[src/rtl/dm_arbiter.sv]
// rtl/dm_arbiter.sv - CPU/DMA arbiter for the single-port data memory
// Optional macro DM_ARB_STATS_EN adds per-owner ack counters with stat_clr.
module dm_arbiter #(
  parameter int AW          = 32,
  parameter int DW          = 32,
  parameter int DEPTH_WORDS = 1024,
  parameter int MAX_DMA_RUN = 4
) (
  input  logic          clk,
  input  logic          rst,
  input  logic          cpu_req,
  input  logic          cpu_we,
  input  logic [AW-1:0] cpu_addr,
  input  logic [DW-1:0] cpu_wdata,
  output logic [DW-1:0] cpu_rdata,
  output logic          cpu_ack,
  output logic          cpu_err,
  output logic          cpu_stall,
  input  logic          dma_req,
  input  logic          dma_we,
  input  logic [AW-1:0] dma_addr,
  input  logic [DW-1:0] dma_wdata,
  output logic [DW-1:0] dma_rdata,
  output logic          dma_ack,
  output logic          dma_err,
  output logic          mem_cs,
  output logic          mem_r,
  output logic          mem_w,
  output logic [AW-1:0] mem_addr,
  output logic [DW-1:0] mem_wdata,
  input  logic [DW-1:0] mem_rdata
`ifdef DM_ARB_STATS_EN
  ,
  input  logic          stat_clr,
  output logic [15:0]   cpu_cnt,
  output logic [15:0]   dma_cnt
`endif
);

  localparam int RW = $clog2(MAX_DMA_RUN + 1);
  localparam logic [RW-1:0] RUN_MAX = RW'(MAX_DMA_RUN);
  localparam logic [AW-1:0] DEPTH_LIM = AW'(DEPTH_WORDS);
  localparam logic OWN_CPU = 1'b0;
  localparam logic OWN_DMA = 1'b1;

  typedef enum logic [1:0] {IDLE, GRANT, ACK} state_t;

  state_t         state, state_nxt;
  logic           owner, last_owner, pick, take;
  logic [RW-1:0]  dma_run;
  logic           lat_we, lat_err;
  logic [AW-1:0]  lat_addr;
  logic [DW-1:0]  lat_wdata;
  logic           sel_we, sel_err, granted;
  logic [AW-1:0]  sel_addr;
  logic [DW-1:0]  sel_wdata;

  function automatic logic addr_bad(input logic [AW-1:0] a);
    return (a[1:0] != 2'b00) || ({2'b00, a[AW-1:2]} >= DEPTH_LIM);
  endfunction

  always_comb begin
    state_nxt = state;
    take      = 1'b0;
    pick      = OWN_CPU;
    case (state)
      IDLE: begin
        if (cpu_req || dma_req) begin
          take      = 1'b1;
          state_nxt = GRANT;
          // Tie: alternate owners, but a saturated DMA run hands the slot to the CPU.
          if (cpu_req && dma_req)
            pick = (dma_run == RUN_MAX) ? OWN_CPU : ~last_owner;
          else
            pick = dma_req ? OWN_DMA : OWN_CPU;
        end
      end
      GRANT:   state_nxt = ACK;
      ACK:     state_nxt = IDLE;
      default: state_nxt = IDLE;
    endcase
  end

  assign sel_we    = (pick == OWN_DMA) ? dma_we    : cpu_we;
  assign sel_addr  = (pick == OWN_DMA) ? dma_addr  : cpu_addr;
  assign sel_wdata = (pick == OWN_DMA) ? dma_wdata : cpu_wdata;
  assign sel_err   = addr_bad(sel_addr);

  assign granted   = (state == GRANT) && !lat_err;
  assign mem_cs    = granted;
  assign mem_r     = granted && !lat_we;
  assign mem_w     = granted && lat_we;
  assign mem_addr  = granted ? lat_addr  : '0;
  assign mem_wdata = granted ? lat_wdata : '0;

  assign cpu_ack   = (state == ACK) && (owner == OWN_CPU);
  assign dma_ack   = (state == ACK) && (owner == OWN_DMA);
  assign cpu_err   = cpu_ack && lat_err;
  assign dma_err   = dma_ack && lat_err;
  assign cpu_stall = cpu_req && !cpu_ack;

  always_ff @(posedge clk or negedge rst) begin
    if (!rst) begin
      state      <= IDLE;
      owner      <= OWN_CPU;
      last_owner <= OWN_DMA;
      dma_run    <= '0;
      lat_we     <= 1'b0;
      lat_err    <= 1'b0;
      lat_addr   <= '0;
      lat_wdata  <= '0;
      cpu_rdata  <= '0;
      dma_rdata  <= '0;
    end else begin
      state <= state_nxt;
      if (take) begin
        owner     <= pick;
        lat_we    <= sel_we;
        lat_addr  <= sel_addr;
        lat_wdata <= sel_wdata;
        lat_err   <= sel_err;
      end
      if (state == GRANT) begin
        if (lat_err) begin
          if (owner == OWN_DMA) dma_rdata <= '0;
          else                  cpu_rdata <= '0;
        end else if (!lat_we) begin
          if (owner == OWN_DMA) dma_rdata <= mem_rdata;
          else                  cpu_rdata <= mem_rdata;
        end
      end
      if (state == ACK) begin
        last_owner <= owner;
        if (owner == OWN_DMA)
          dma_run <= (dma_run == RUN_MAX) ? RUN_MAX : dma_run + RW'(1);
        else
          dma_run <= '0;
      end
    end
  end

`ifdef DM_ARB_STATS_EN
  always_ff @(posedge clk or negedge rst) begin
    if (!rst) begin
      cpu_cnt <= '0;
      dma_cnt <= '0;
    end else if (stat_clr) begin
      cpu_cnt <= '0;
      dma_cnt <= '0;
    end else begin
      if (cpu_ack && cpu_cnt != 16'hFFFF) cpu_cnt <= cpu_cnt + 16'd1;
      if (dma_ack && dma_cnt != 16'hFFFF) dma_cnt <= dma_cnt + 16'd1;
    end
  end
`endif

endmodule
[config.mk]
export PLATFORM = asap7
export DESIGN_NAME = dm_arbiter
export DESIGN_NICKNAME = d
export VERILOG_FILES = /design/src/rtl/dm_arbiter.sv
export SDC_FILE = /design/constraint.sdc
export NUM_CORES = 1
export LEC_CHECK = 0
export BUFFER_PORTS_ARGS = -buffer_cell BUFx2_ASAP7_75t_R
export CORE_MARGIN = 1
export CORE_UTILIZATION = 46
export CORNER = WC
export CTS_BUF_LIST = BUFx2_ASAP7_75t_R
export CTS_CLUSTER_DIAMETER = 30
export DETAILED_ROUTE_END_ITERATION = 10
export GPL_TIMING_DRIVEN = 0
export PLACE_DENSITY_LB_ADDON = 0.25
export SLEW_MARGIN = 40
export SYNTH_ARGS = -nofsm -noshare
export SYNTH_HDL_FRONTEND = slang
export SYNTH_SLANG_ARGS = --single-unit
[constraint.sdc]
# times in ps, capacitances in fF
create_clock -name clk -period 500 [get_ports clk]
set_input_delay 100 -clock clk [delete_from_list [all_inputs] [get_ports clk]]
set_output_delay 100 -clock clk [all_outputs]
set_load 2 [all_outputs]
Yosys cells after proc, flatten, opt, wreduce, memory -nomap -nowiden

Index checks and enable logic that the tools add are counted.

Register bits after elaboration: 137

Add/subtract/negate cells: 1
$lt $le $gt $ge: 1
Equal/unequal tests: 8
Multiplexer cells: 24
Bitwise gates (word level): 2
Reductions and logical operators: 19

Operators by type and width:

| operator                                               | number |
|---|---|
| 2-to-1 mux 32 bit                                      | 12 |
| >= comparator 30 x 11 -> 1 bit (second input constant) | 1 |
| logical AND 1 bit                                      | 9 |
| 2-to-1 mux 1 bit                                       | 8 |
| AND reduction 4 bit                                    | 2 |
| 2-to-1 mux 3 bit                                       | 2 |
| inequality test 2 bit (second input constant)          | 3 |
| inequality test 2 x 1 -> 1 bit (second input constant) | 2 |
| one-hot mux 2 bit (2 select lines)                     | 1 |
| nonzero test 2 bit                                     | 2 |
| adder 3 x 1 -> 3 bit (second input constant)           | 1 |
| == test 3 bit (second input constant)                  | 1 |
| zero test 1 bit                                        | 3 |
| == test 2 x 1 -> 1 bit (second input constant)         | 1 |
| == test 2 bit (second input constant)                  | 1 |
| zero test 2 bit                                        | 1 |
| logical OR 1 bit                                       | 2 |
| 2-to-1 mux 2 bit                                       | 1 |
| inverter 1 bit                                         | 2 |

Logic depth before layout (Yosys ltp)

Gate-level depths: netlist (run 1).

Depth in word-level cells: 8
Depth in mapped cells: 8

Worst setup path before layout (run 1)

Ideal clock, no wire load.

Kind: register -> output
Start point: reg state[1]
End point: out mem_addr[23]
Data arrival time: 333.9 ps
Data required time: 400.0 ps
Slack: 66.1 ps
Stages on the path, launching flop included: 6
Cells stage by stage: DFFASRHQNx1 > INVx1 > OR3x1 > BUFx2 > BUFx2 > NOR2x1

Cells in the longest elaborated chain, start to end: 3

Ends and longest elaborated chain:

| element                  | RTL line | text |
|---|---|---|
| start: declaration       | 48       | `state_t state, state_nxt;` |
| start signal: assignment | 115      | `state <= state_nxt;` |
| == test 2 x 1 -> 1 bit   | 89       | `assign granted = (state == GRANT) && !lat_err;` |
| logical AND 1 bit        | 89       |  |
| 2-to-1 mux 32 bit        | 93       | `assign mem_addr = granted ? lat_addr : '0;` |
| end: declaration         | 29       | `output logic [AW-1:0] mem_addr,` |

No other way between the ends.

Worst setup path in the final report (run 1)

Start point: reg state[1]
End point: out mem_addr[25]

The elaborated chain is that of the path after synthesis.

==> results of run 1 <==
-- power breakdown --
part | total [W] | switching, W | leakage [nW] | internal (W)
Sequential | 0.000369 | 0.0000641 | 307 | 0.000304
Combinational | 0.000464 | 0.000230 | 1700 | 0.000232
Clock | 0.000140 | 0.000101 | 35.6 | 0.0000389
Total | 0.000973 | 0.000396 | 2040 | 0.000575
-- final cells by class --
class | count | area (µm²) | share of cell area
timing repair buffer | 328 | 28.4 | 0.186
sequential | 137 | 51.9 | 0.340
clock inverter | 15 | 1.46 | 0.00955
clock buffer | 17 | 1.24 | 0.00812
inverter | 77 | 3.43 | 0.0224
tap | 112 | 3.27 | 0.0214
tie | 137 | 5.99 | 0.0392
buffer | 57 | 6.25 | 0.0410
multi-input combinational | 532 | 50.7 | 0.332
-- metrics by stage --
stage / worst slack [ps] / instance area, µm² / util
after floorplan: 66.1 / 116 / -
after global placement: -155 / 141 / 0.606
after detailed placement: -12.6 / 142 / 0.611
after CTS: -59.8 / 150 / 0.643
after global routing: -72.0 / 153 / 0.656
final: -46.8 / 153 / 0.656
-- cell usage in the layout, fill, tap and decap left out, types with 3 or more instances in the layout --
| cell | count |
|---|---|
| INVx1 | 74 |
| DFFASRHQNx1 | 137 |
| BUFx4f | 5 |
| BUFx2 | 292 |
| AND2x2 | 40 |
| OR4x1 | 9 |
| OR5x1 | 4 |
| NAND2x1 | 67 |
| INVx3 | 3 |
| BUFx3 | 54 |
| OA21x2 | 133 |
| NOR2x2 | 28 |
| BUFx16f | 3 |
| INVx2 | 6 |
| OR3x1 | 68 |
| BUFx12f | 11 |
| TIEHIx1 | 137 |
| AO21x1 | 69 |
| NOR2x1 | 103 |
| BUFx6f | 36 |
| INVx4 | 6 |
-- Yosys cell counts --
| cell | n |
|---|---|
| AND2x2 | 40 |
| AND3x1 | 2 |
| AO21x1 | 69 |
| AO22x1 | 1 |
| AO32x2 | 1 |
| BUFx12f | 4 |
| BUFx2 | 43 |
| BUFx3 | 8 |
| BUFx4f | 5 |
| DFFASRHQNx1 | 137 |
| INVx1 | 77 |
| NAND2x1 | 68 |
| NOR2x1 | 130 |
| NOR2x2 | 1 |
| OA211x2 | 2 |
| OA21x2 | 133 |
| OA31x2 | 1 |
| OAI21x1 | 1 |
| OR2x2 | 1 |
| OR3x1 | 69 |
| OR4x1 | 9 |
| OR5x1 | 4 |
| TIEHIx1 | 1 |
-- timing repair --
action / in CTS / in global routing
setup buffers: 11 / 4
gates cloned: 3 / 2
gates resized for setup: 113 / 68
pin swaps: 5 / 3
endpoints found under the hold margin: 25 / 20
hold buffers: 2 / 4
endpoints found under the setup margin: 72 / 77
-- kinds of logic after synthesis --
logic type             after synthesis  share of synthesized area
flip-flops                         137                      0.473
buffers and inverters              137                     0.0804
AO/OA/AOI/OAI                      208                      0.186
other                                1                   0.000398
AND/OR/NAND/NOR                    324                      0.261
-- worst max-delay path: cells and delay by family (launching register included) --
family / cells / cell delay, ps
AND/OR/NAND/NOR: 2 / 81
flip-flops: 1 / 105
buffers and inverters: 4 / 132
-- state kept, by name, summed over array words and instances, names as in the netlist, 2 cells and up --
name,count
state,2
dma_rdata,32
dma_run,3
cpu_rdata,32
lat_wdata,32
lat_addr,32
-- per-layer routing --
metal | global-route usage | vias to the layer above | share of wire
M7 | 0 | - | 0
M6 | 0 | 0 | 0
M5 | 0.0425 | 2 | 0.060
M4 | 0.0662 | 164 | 0.15
M3 | 0.205 | 691 | 0.44
M2 | 0.245 | 4803 | 0.34
M1 | - | 3432 | -
-- final timing paths --
| check | startpoint | end | slack [ps] | cells after the start |
|---|---|---|---|---|
| setup / recovery | state[1] | mem_addr[25] | -47 | 6 |
| hold / removal | mem_rdata[13] | dma_rdata[13] | 17 | 3 |
| setup reg to reg | dma_run[0] | lat_addr[16] | 19 | 7 |
| hold reg to reg | dma_run[1] | dma_run[2] | 102 | 2 |
| max in group asynchronous | rst | lat_wdata[14] | 347 | 5 |
| min in group asynchronous | rst | cpu_rdata[24] | 31 | 4 |
==> flow_summary.yaml, run 1 <==
yosys:
  syn_inst: 807
  syn_area_per_cell_um2: 0.136
  synth_cell_types: 23
  netlist_area_um2: 110
  ys_top_cells_by_area: "DFFASRHQNx1 47%, OA21x2 12%, NOR2x1 10%"
  ys_ff_latch: 137
  yosysTopAreaCellShare: 0.473
  synth.yosys.seq_area_share: 0.473
  synth_warnings: 1
  yosysTopAreaCell: "DFFASRHQNx1"
timing:
  setup_ws_ps: -46.8
  min_period_ps: 547
  whs_ps: 17.3
  relSlewSlack: 0.482
  hold_viol: 0
  fin_worst_skew_ps: 12.5
  worst_pin_slew_ps: 166
  clock.fmax_ghz: 1.83
  post-route-period-util: 1.09
  setup_viol: 69
  fin_setup_tns_ps: -2628
  rsz0062_at_grt: "true"
  finalMaxSlewViolations: 0
route:
  ant_nets: 0
  drt_iter0_drc: 190
  dr_wl_m3_um: 1270
  wl_m2_um: 978
  route.detailed.drc: 0
  drt_wl_total_um: 2850
  dr.pass1.iters: 3
  via_per_inst: 6.44
  wire_per_inst_um: 2.02
  vias: 9092
  routed-wl-m4_um: 431
power_and_ir_drop:
  vdd.ir_drop.worst_mv: 2.74
  finalPower_w: 0.000973
  cellPowerDensity_nw_per_um2: 6370
  leakage_nw: 2040
die:
  dieArea_um2: 305
  fp.dieW_um: 17.5
  core_area_um2: 233
  start_util: 0.472
  die_y_um: 17.5
  pin_count: 302
  rows: 56
final_layout:
  area_delta_synth_final_pct: 38.9
  diodes: 0
  fin_cells: 1412
  layout-drive-gt1-share: 0.483
  num-fill-cells: 1305
  final_nets: 1453
critical_path:
  end_kind: "primary output"
  crit_chain: "INVx2 -> OR3x2 -> BUFx3 -> BUFx12f -> NOR2x2 -> BUFx6f"
  critPathArrivalTime_ps: 447
  critPathRequiredTime_ps: 400
  critPathSlowestCell: "DFFASRHQNx1"
  start_kind: "flip-flop"
  cp_max_fo: 5
  path_class: "flip-flop to primary output"
  critPathMaxStageDelay_ps: 105
global_route:
  grt_pass1_wl_um: 4350
  grt_max_degree: 41
  grt_pass1_vias: 8548
  overflow: 0
  grt_usage: 0.112
run_status:
  outcome: "finished with violations"
  failed_checks: "setup timing"
placement:
  dp.cells: 1359
  gp_congestion: 0.558
  hpwl_um: 2210
  io_buffers: 301
worst_hold_path:
  hold_class: "input pin to flip-flop"
cts:
  cts_root_buf: "BUFx2"
  clockBufferDepth: 2
  worst_skew_pair.late_latency_ps: 127
  cts.sinks: 137
  clk_pin_slew_ps: 64
  htreeDepth: 4
  numCtsBuffers: 17
  cts_tree: "built"
flow_run:
  drv_cap: 0
Power figures use the tool's default switching activity.
==> inputs of run 2 (changes only) <==
--- a/config.mk
+++ b/config.mk
@@ -13,6 +13,7 @@
 export CTS_CLUSTER_DIAMETER = 30
 export DETAILED_ROUTE_END_ITERATION = 10
 export GPL_TIMING_DRIVEN = 0
+export MAX_ROUTING_LAYER = M5
 export PLACE_DENSITY_LB_ADDON = 0.25
 export SLEW_MARGIN = 40
 export SYNTH_ARGS = -nofsm -noshare
==> flow_summary.yaml, run 2 (synthesis results as in run 1) <==
power_and_ir_drop:
  leakage_nw: 2090
  vdd.ir_drop.worst_mv: 2.76
  cellPowerDensity_nw_per_um2: 6340
  finalPower_w: 0.000976
final_layout:
  layout_common_cells: "309 x BUFx2, 137 x DFFASRHQNx1, 137 x TIEHIx1"
  regArea_um2: 51.9
  layout-drive-gt1-share: 0.490
  area_delta_synth_final_pct: 40.0
  fin_util: 0.661
  num-fill-cells: 1277
  multi_input_area_um2: 51.3
  fin_cells: 1411
  diodes: 0
  final_common_cell: "BUFx2"
  final_nets: 1452
critical_path:
  critPathSlowestCell: "DFFASRHQNx1"
  critPathMaxStageDelay_ps: 105
  rr_endpoint: "lat_addr[16]"
  crit_buf_inv: 4
  r2r_start: "dma_run[0]"
  r2r_slack_ps: 20
  crit_chain: "INVx2 -> OR3x2 -> BUFx12f -> BUFx6f -> NOR2x1 -> BUFx3"
  critPathRequiredTime_ps: 400
  cpLargestDelayFamily: "buffers and inverters"
  start_kind: "flip-flop"
  end_kind: "primary output"
  path_class: "flip-flop to primary output"
  cp_max_fo: 7
  critPathArrivalTime_ps: 451
  r2r_cells: 7
route:
  dr.pass1.iters: 3
  via_per_inst: 6.45
  vias: 9097
  routed-wl-m4_um: 406
  wire_per_inst_um: 2.03
  drt_wl_total_um: 2870
  route.detailed.drc: 0
  wl_m2_um: 1020
  dr_wl_m3_um: 1270
  ant_nets: 0
  drt_iter0_drc: 137
worst_hold_path:
  hp-start: "mem_rdata[13]"
  hold_class: "input pin to flip-flop"
  hold_depth: 3
  whs_endpoint: "dma_rdata[13]"
run_status:
  failed_checks: "setup timing"
  outcome: "finished with violations"
timing:
  setup_viol: 68
  hold_viol: 0
  fin_worst_skew_ps: 12.0
  setup_ws_ps: -51.0
  rsz0062_at_grt: "true"
  worst_pin_slew_ps: 165
  min_period_ps: 551
  finalMaxSlewViolations: 0
  clock.fmax_ghz: 1.82
  relSlewSlack: 0.483
  post-route-period-util: 1.10
cts:
  cts_tree: "built"
  cts.sinks: 137
  cts_root_buf: "BUFx2"
  clk_pin_slew_ps: 65
  numCtsBuffers: 17
  htreeDepth: 4
  worst_skew_pair.late_latency_ps: 127
  clockBufferDepth: 2
placement:
  hpwl_um: 2210
  dp.cells: 1359
  io_buffers: 301
  gp_congestion: 0.604
die:
  start_util: 0.472
  fp.dieW_um: 17.5
  dieArea_um2: 305
  core_area_um2: 233
  rows: 56
  die_y_um: 17.5
  pin_count: 302
global_route:
  grt_pass1_wl_um: 4380
  grt_max_degree: 41
  overflow: 0
  grt_pass1_vias: 8620
  grt_usage: 0.148
flow_run:
  drv_cap: 0
## run 2: cell types whose count changed in the layout (fill, tap and decap cells not counted), sizes merged
| cell | previous run | this run |
|---|---|---|
| BUF | 402 | 401 |
## run 2: through the flow
stage / hold WS (ps) / TNS, ps / setup slack, ps / instance area (µm²)
final: 15.9 / -3018 / -51.0 / 154
after global routing: -0.332 / -4778 / -75.4 / 154
after CTS: 4.39 / -3657 / -60.7 / 151
after detailed placement: 106 / -241 / -12.6 / 142
after global placement: 105 / -3640 / -155 / 141
after floorplan: 57.2 / 0 / 66.1 / 116
## run 2: cell type report
cell class	count	share of cell area
clock buffers	17	0.00806
inverters	77	0.0226
tie cells	137	0.0390
clock inverters	15	0.00948
plain buffers	58	0.0420
well taps	112	0.0212
repair buffers	326	0.187
multi-input cells	532	0.333
flip-flops and latches	137	0.338
## run 2: worst min-delay path: stages
cell and delay [ps]:
BUFx2 23, AND2x2 29, AO21x1 29
## run 2: worst max path at each step
stage	from	endpoint	depth (start not counted)
after floorplan	state[1]	mem_addr[23]	5
after global placement	rst	last_owner	1
after detailed placement	lat_err	mem_wdata[27]	7
after CTS	lat_err	mem_addr[31]	7
after global routing	lat_err	mem_wdata[15]	6
final	state[1]	mem_addr[31]	6
## run 2: metal layers
| metal | global-route usage | share of wire | up-vias |
|---|---|---|---|
| M5 | 0.0440 | 0.061 | 0 |
| M7 | - | 0 | - |
| M1 | - | - | 3430 |
| M3 | 0.207 | 0.44 | 691 |
| M2 | 0.257 | 0.35 | 4815 |
| M4 | 0.0545 | 0.14 | 161 |
| M6 | - | 0 | 0 |
## run 2: where the power goes
| part | total, W | leakage, nW | switching (W) | internal [W] |
|---|---|---|---|---|
| logic | 0.000465 | 1740 | 0.000231 | 0.000232 |
| clock network | 0.000139 | 35.6 | 0.000100 | 0.0000389 |
| registers | 0.000372 | 307 | 0.0000671 | 0.000304 |
| total | 0.000976 | 2090 | 0.000399 | 0.000575 |
## run 2: repair_timing
action	4_1_cts	5_1_grt
gates cloned	5	0
resized for setup	144	41
hold endpoints to repair	25	17
setup buffers	9	4
pin swaps	5	3
endpoints found under the setup margin	72	78
hold buffers	2	3
==> inputs of run 3 (changes only) <==
--- a/config.mk
+++ b/config.mk
@@ -5,6 +5,7 @@
 export SDC_FILE = /design/constraint.sdc
 export NUM_CORES = 1
 export LEC_CHECK = 0
+export ABC_AREA = 1
 export BUFFER_PORTS_ARGS = -buffer_cell BUFx2_ASAP7_75t_R
 export CORE_MARGIN = 1
 export CORE_UTILIZATION = 46
@@ -15,6 +16,7 @@
 export GPL_TIMING_DRIVEN = 0
 export MAX_ROUTING_LAYER = M5
 export PLACE_DENSITY_LB_ADDON = 0.25
+export SETUP_SLACK_MARGIN = 5.0
 export SLEW_MARGIN = 40
 export SYNTH_ARGS = -nofsm -noshare
 export SYNTH_HDL_FRONTEND = slang
==> flow_summary.yaml, run 3 <==
final_layout:
  layout_common_cells: "369 x BUFx2, 166 x AO21x1, 147 x INVx1"
  final_common_cell: "BUFx2"
  regArea_um2: 51.9
  multi_input_area_um2: 44.8
  layout-drive-gt1-share: 0.397
  final_nets: 1527
  fin_cells: 1486
  area_delta_synth_final_pct: 40.8
  diodes: 0
  fin_util: 0.656
  num-fill-cells: 1324
yosys:
  yosysMostFrequentCell: "AO21x1"
  yosysTopAreaCell: "DFFASRHQNx1"
  syn_inst: 836
  syn_area_per_cell_um2: 0.128
  synthFlopType: "DFFASRHQNx1"
  netlist_area_um2: 107
  synth.yosys.seq_area_share: 0.484
  async_reset_ff_frac: 1.00
  ys_top_cells_by_area: "DFFASRHQNx1 48%, AO21x1 14%, AND3x1 10%"
  synth_cell_types: 17
  synthTopCellsByCount: "166 x AO21x1, 154 x INVx1, 137 x DFFASRHQNx1"
  synth_warnings: 1
  yosysTopAreaCellShare: 0.484
  ys_ff_latch: 137
die:
  pin_count: 302
  fp.dieW_um: 17.3
  start_util: 0.466
  core_area_um2: 230
  rows: 56
  die_y_um: 17.3
  dieArea_um2: 298
route:
  wl_m2_um: 1030
  drt_iter0_drc: 167
  wire_per_inst_um: 1.97
  via_per_inst: 6.42
  ant_nets: 0
  vias: 9545
  drt_wl_total_um: 2930
  route.detailed.drc: 0
  routed-wl-m4_um: 372
  dr_wl_m3_um: 1380
  dr.pass1.iters: 4
power_and_ir_drop:
  p_switching_w: 0.000426
  clkPwrFrac: 0.135
  power.internal_w: 0.000614
  seqPwrFrac: 0.335
  switching_share: 0.409
  comb_power_share: 0.529
  leakage_nw: 1800
  vdd.ir_drop.worst_mv: 2.73
  cellPowerDensity_nw_per_um2: 6900
timing:
  finalMaxSlewViolations: 0
  min_period_ps: 548
  whs_ps: 12.1
  worst_pin_slew_ps: 171
  relSlewSlack: 0.465
  post-route-period-util: 1.10
  rsz0062_at_grt: "true"
  clock.fmax_ghz: 1.82
  fin_setup_tns_ps: -2778
  setup_viol: 72
  fin_worst_skew_ps: 13.5
  hold_viol: 0
  setup_ws_ps: -48.1
placement:
  dp.cells: 1388
  dp_worst_setup_slack_ps: -10.8
  hpwl_um: 2240
  io_buffers: 301
  gp_congestion: 0.626
cts:
  cts.sinks: 137
  cts_root_buf: "BUFx2"
  cts_tree: "built"
  clk_pin_slew_ps: 63
  numCtsBuffers: 17
  htreeDepth: 4
  worst_skew_pair.late_latency_ps: 130
  clockBufferDepth: 2
run_status:
  outcome: "finished with violations"
  failed_checks: "setup timing"
critical_path:
  start_kind: "flip-flop"
  cp_max_fo: 4
  critPathRequiredTime_ps: 400
  path_class: "flip-flop to primary output"
  end_kind: "primary output"
  critPathArrivalTime_ps: 448
global_route:
  grt_max_degree: 42
  grt_usage: 0.151
  grt_pass1_vias: 8721
  grt_pass1_wl_um: 4450
  overflow: 0
worst_hold_path:
  hold_class: "input pin to flip-flop"
flow_run:
  drv_cap: 0
[run 3: kinds of logic (layout without fill, tap and decap cells)]
kind of cell | after synthesis | in the layout | share of synthesized area
AO/OA/AOI/OAI | 248 | 248 | 0.218
buffers and inverters | 217 | 619 | 0.106
flip-flops | 137 | 137 | 0.484
other | 1 | 137 | 0.000407
AND/OR/NAND/NOR | 233 | 233 | 0.192
[run 3: cell type report]
cell class                 instances  area share
buffer                            61      0.0381
clock buffer                      18     0.00868
clock inverter                    14     0.00820
inverter                         154      0.0465
multi-input combinational        481       0.297
sequential                       137       0.344
tap                              112      0.0216
tie                              137      0.0397
timing repair buffer             371       0.196
timing repair inverter             1    0.000579
[run 3: worst paths after layout]
kind	slack [ps]	startpoint	cells past startpoint	to
worst min register to register	100	dma_rdata[29]	2	dma_rdata[29]
min in group asynchronous	31	rst	4	lat_addr[16]
worst max register to register	-3	state[1]	11	lat_err
worst max-delay path	-48	state[0]	6	cpu_stall
worst min-delay path	12	dma_addr[10]	3	lat_addr[10]
max in group asynchronous	368	rst	4	lat_err
[run 3: worst max-delay path: stages (launching register included)]
cell and delay, ps:
DFFASRHQNx1 125, BUFx3 47, BUFx3 25, AND3x1 38
BUFx3 34, NOR2x1 16, BUFx3 32
[run 3: power by group through the flow]
| stage | sequential [W] | combinational, W | clock [W] |
|---|---|---|---|
| after CTS | 0.000348 | 0.000511 | 0.000142 |
| after detailed placement | 0.000354 | 0.000479 | 0 |
| after global routing | 0.000353 | 0.000578 | 0.000152 |
| after floorplan | 0.000349 | 0.000393 | 0 |
| after global placement | 0.000353 | 0.000473 | 0 |
| final | 0.000350 | 0.000552 | 0.000141 |
[run 3: timing repair]
item,4_1_cts,5_1_grt
pin swaps,9,3
hold buffers,2,38
hold endpoints to repair,25,61
endpoints found under the setup margin,112,129
gates cloned,1,7
setup buffers,11,10
resized for setup,82,73
[run 3: layer usage]
metal	part of all wire	global-route usage
M2	0.35	0.264
M3	0.47	0.222
M4	0.13	0.0486
M5	0.051	0.0403
M6	0	-
M7	0	-
[run 3: stage by stage]
| step | power (W) | instance area [µm²] |
|---|---|---|
| after floorplan | 0.000742 | 113 |
| after global placement | 0.000827 | 138 |
| after detailed placement | 0.000833 | 140 |
| after CTS | 0.00100 | 145 |
| after global routing | 0.00108 | 151 |
| final | 0.00104 | 151 |
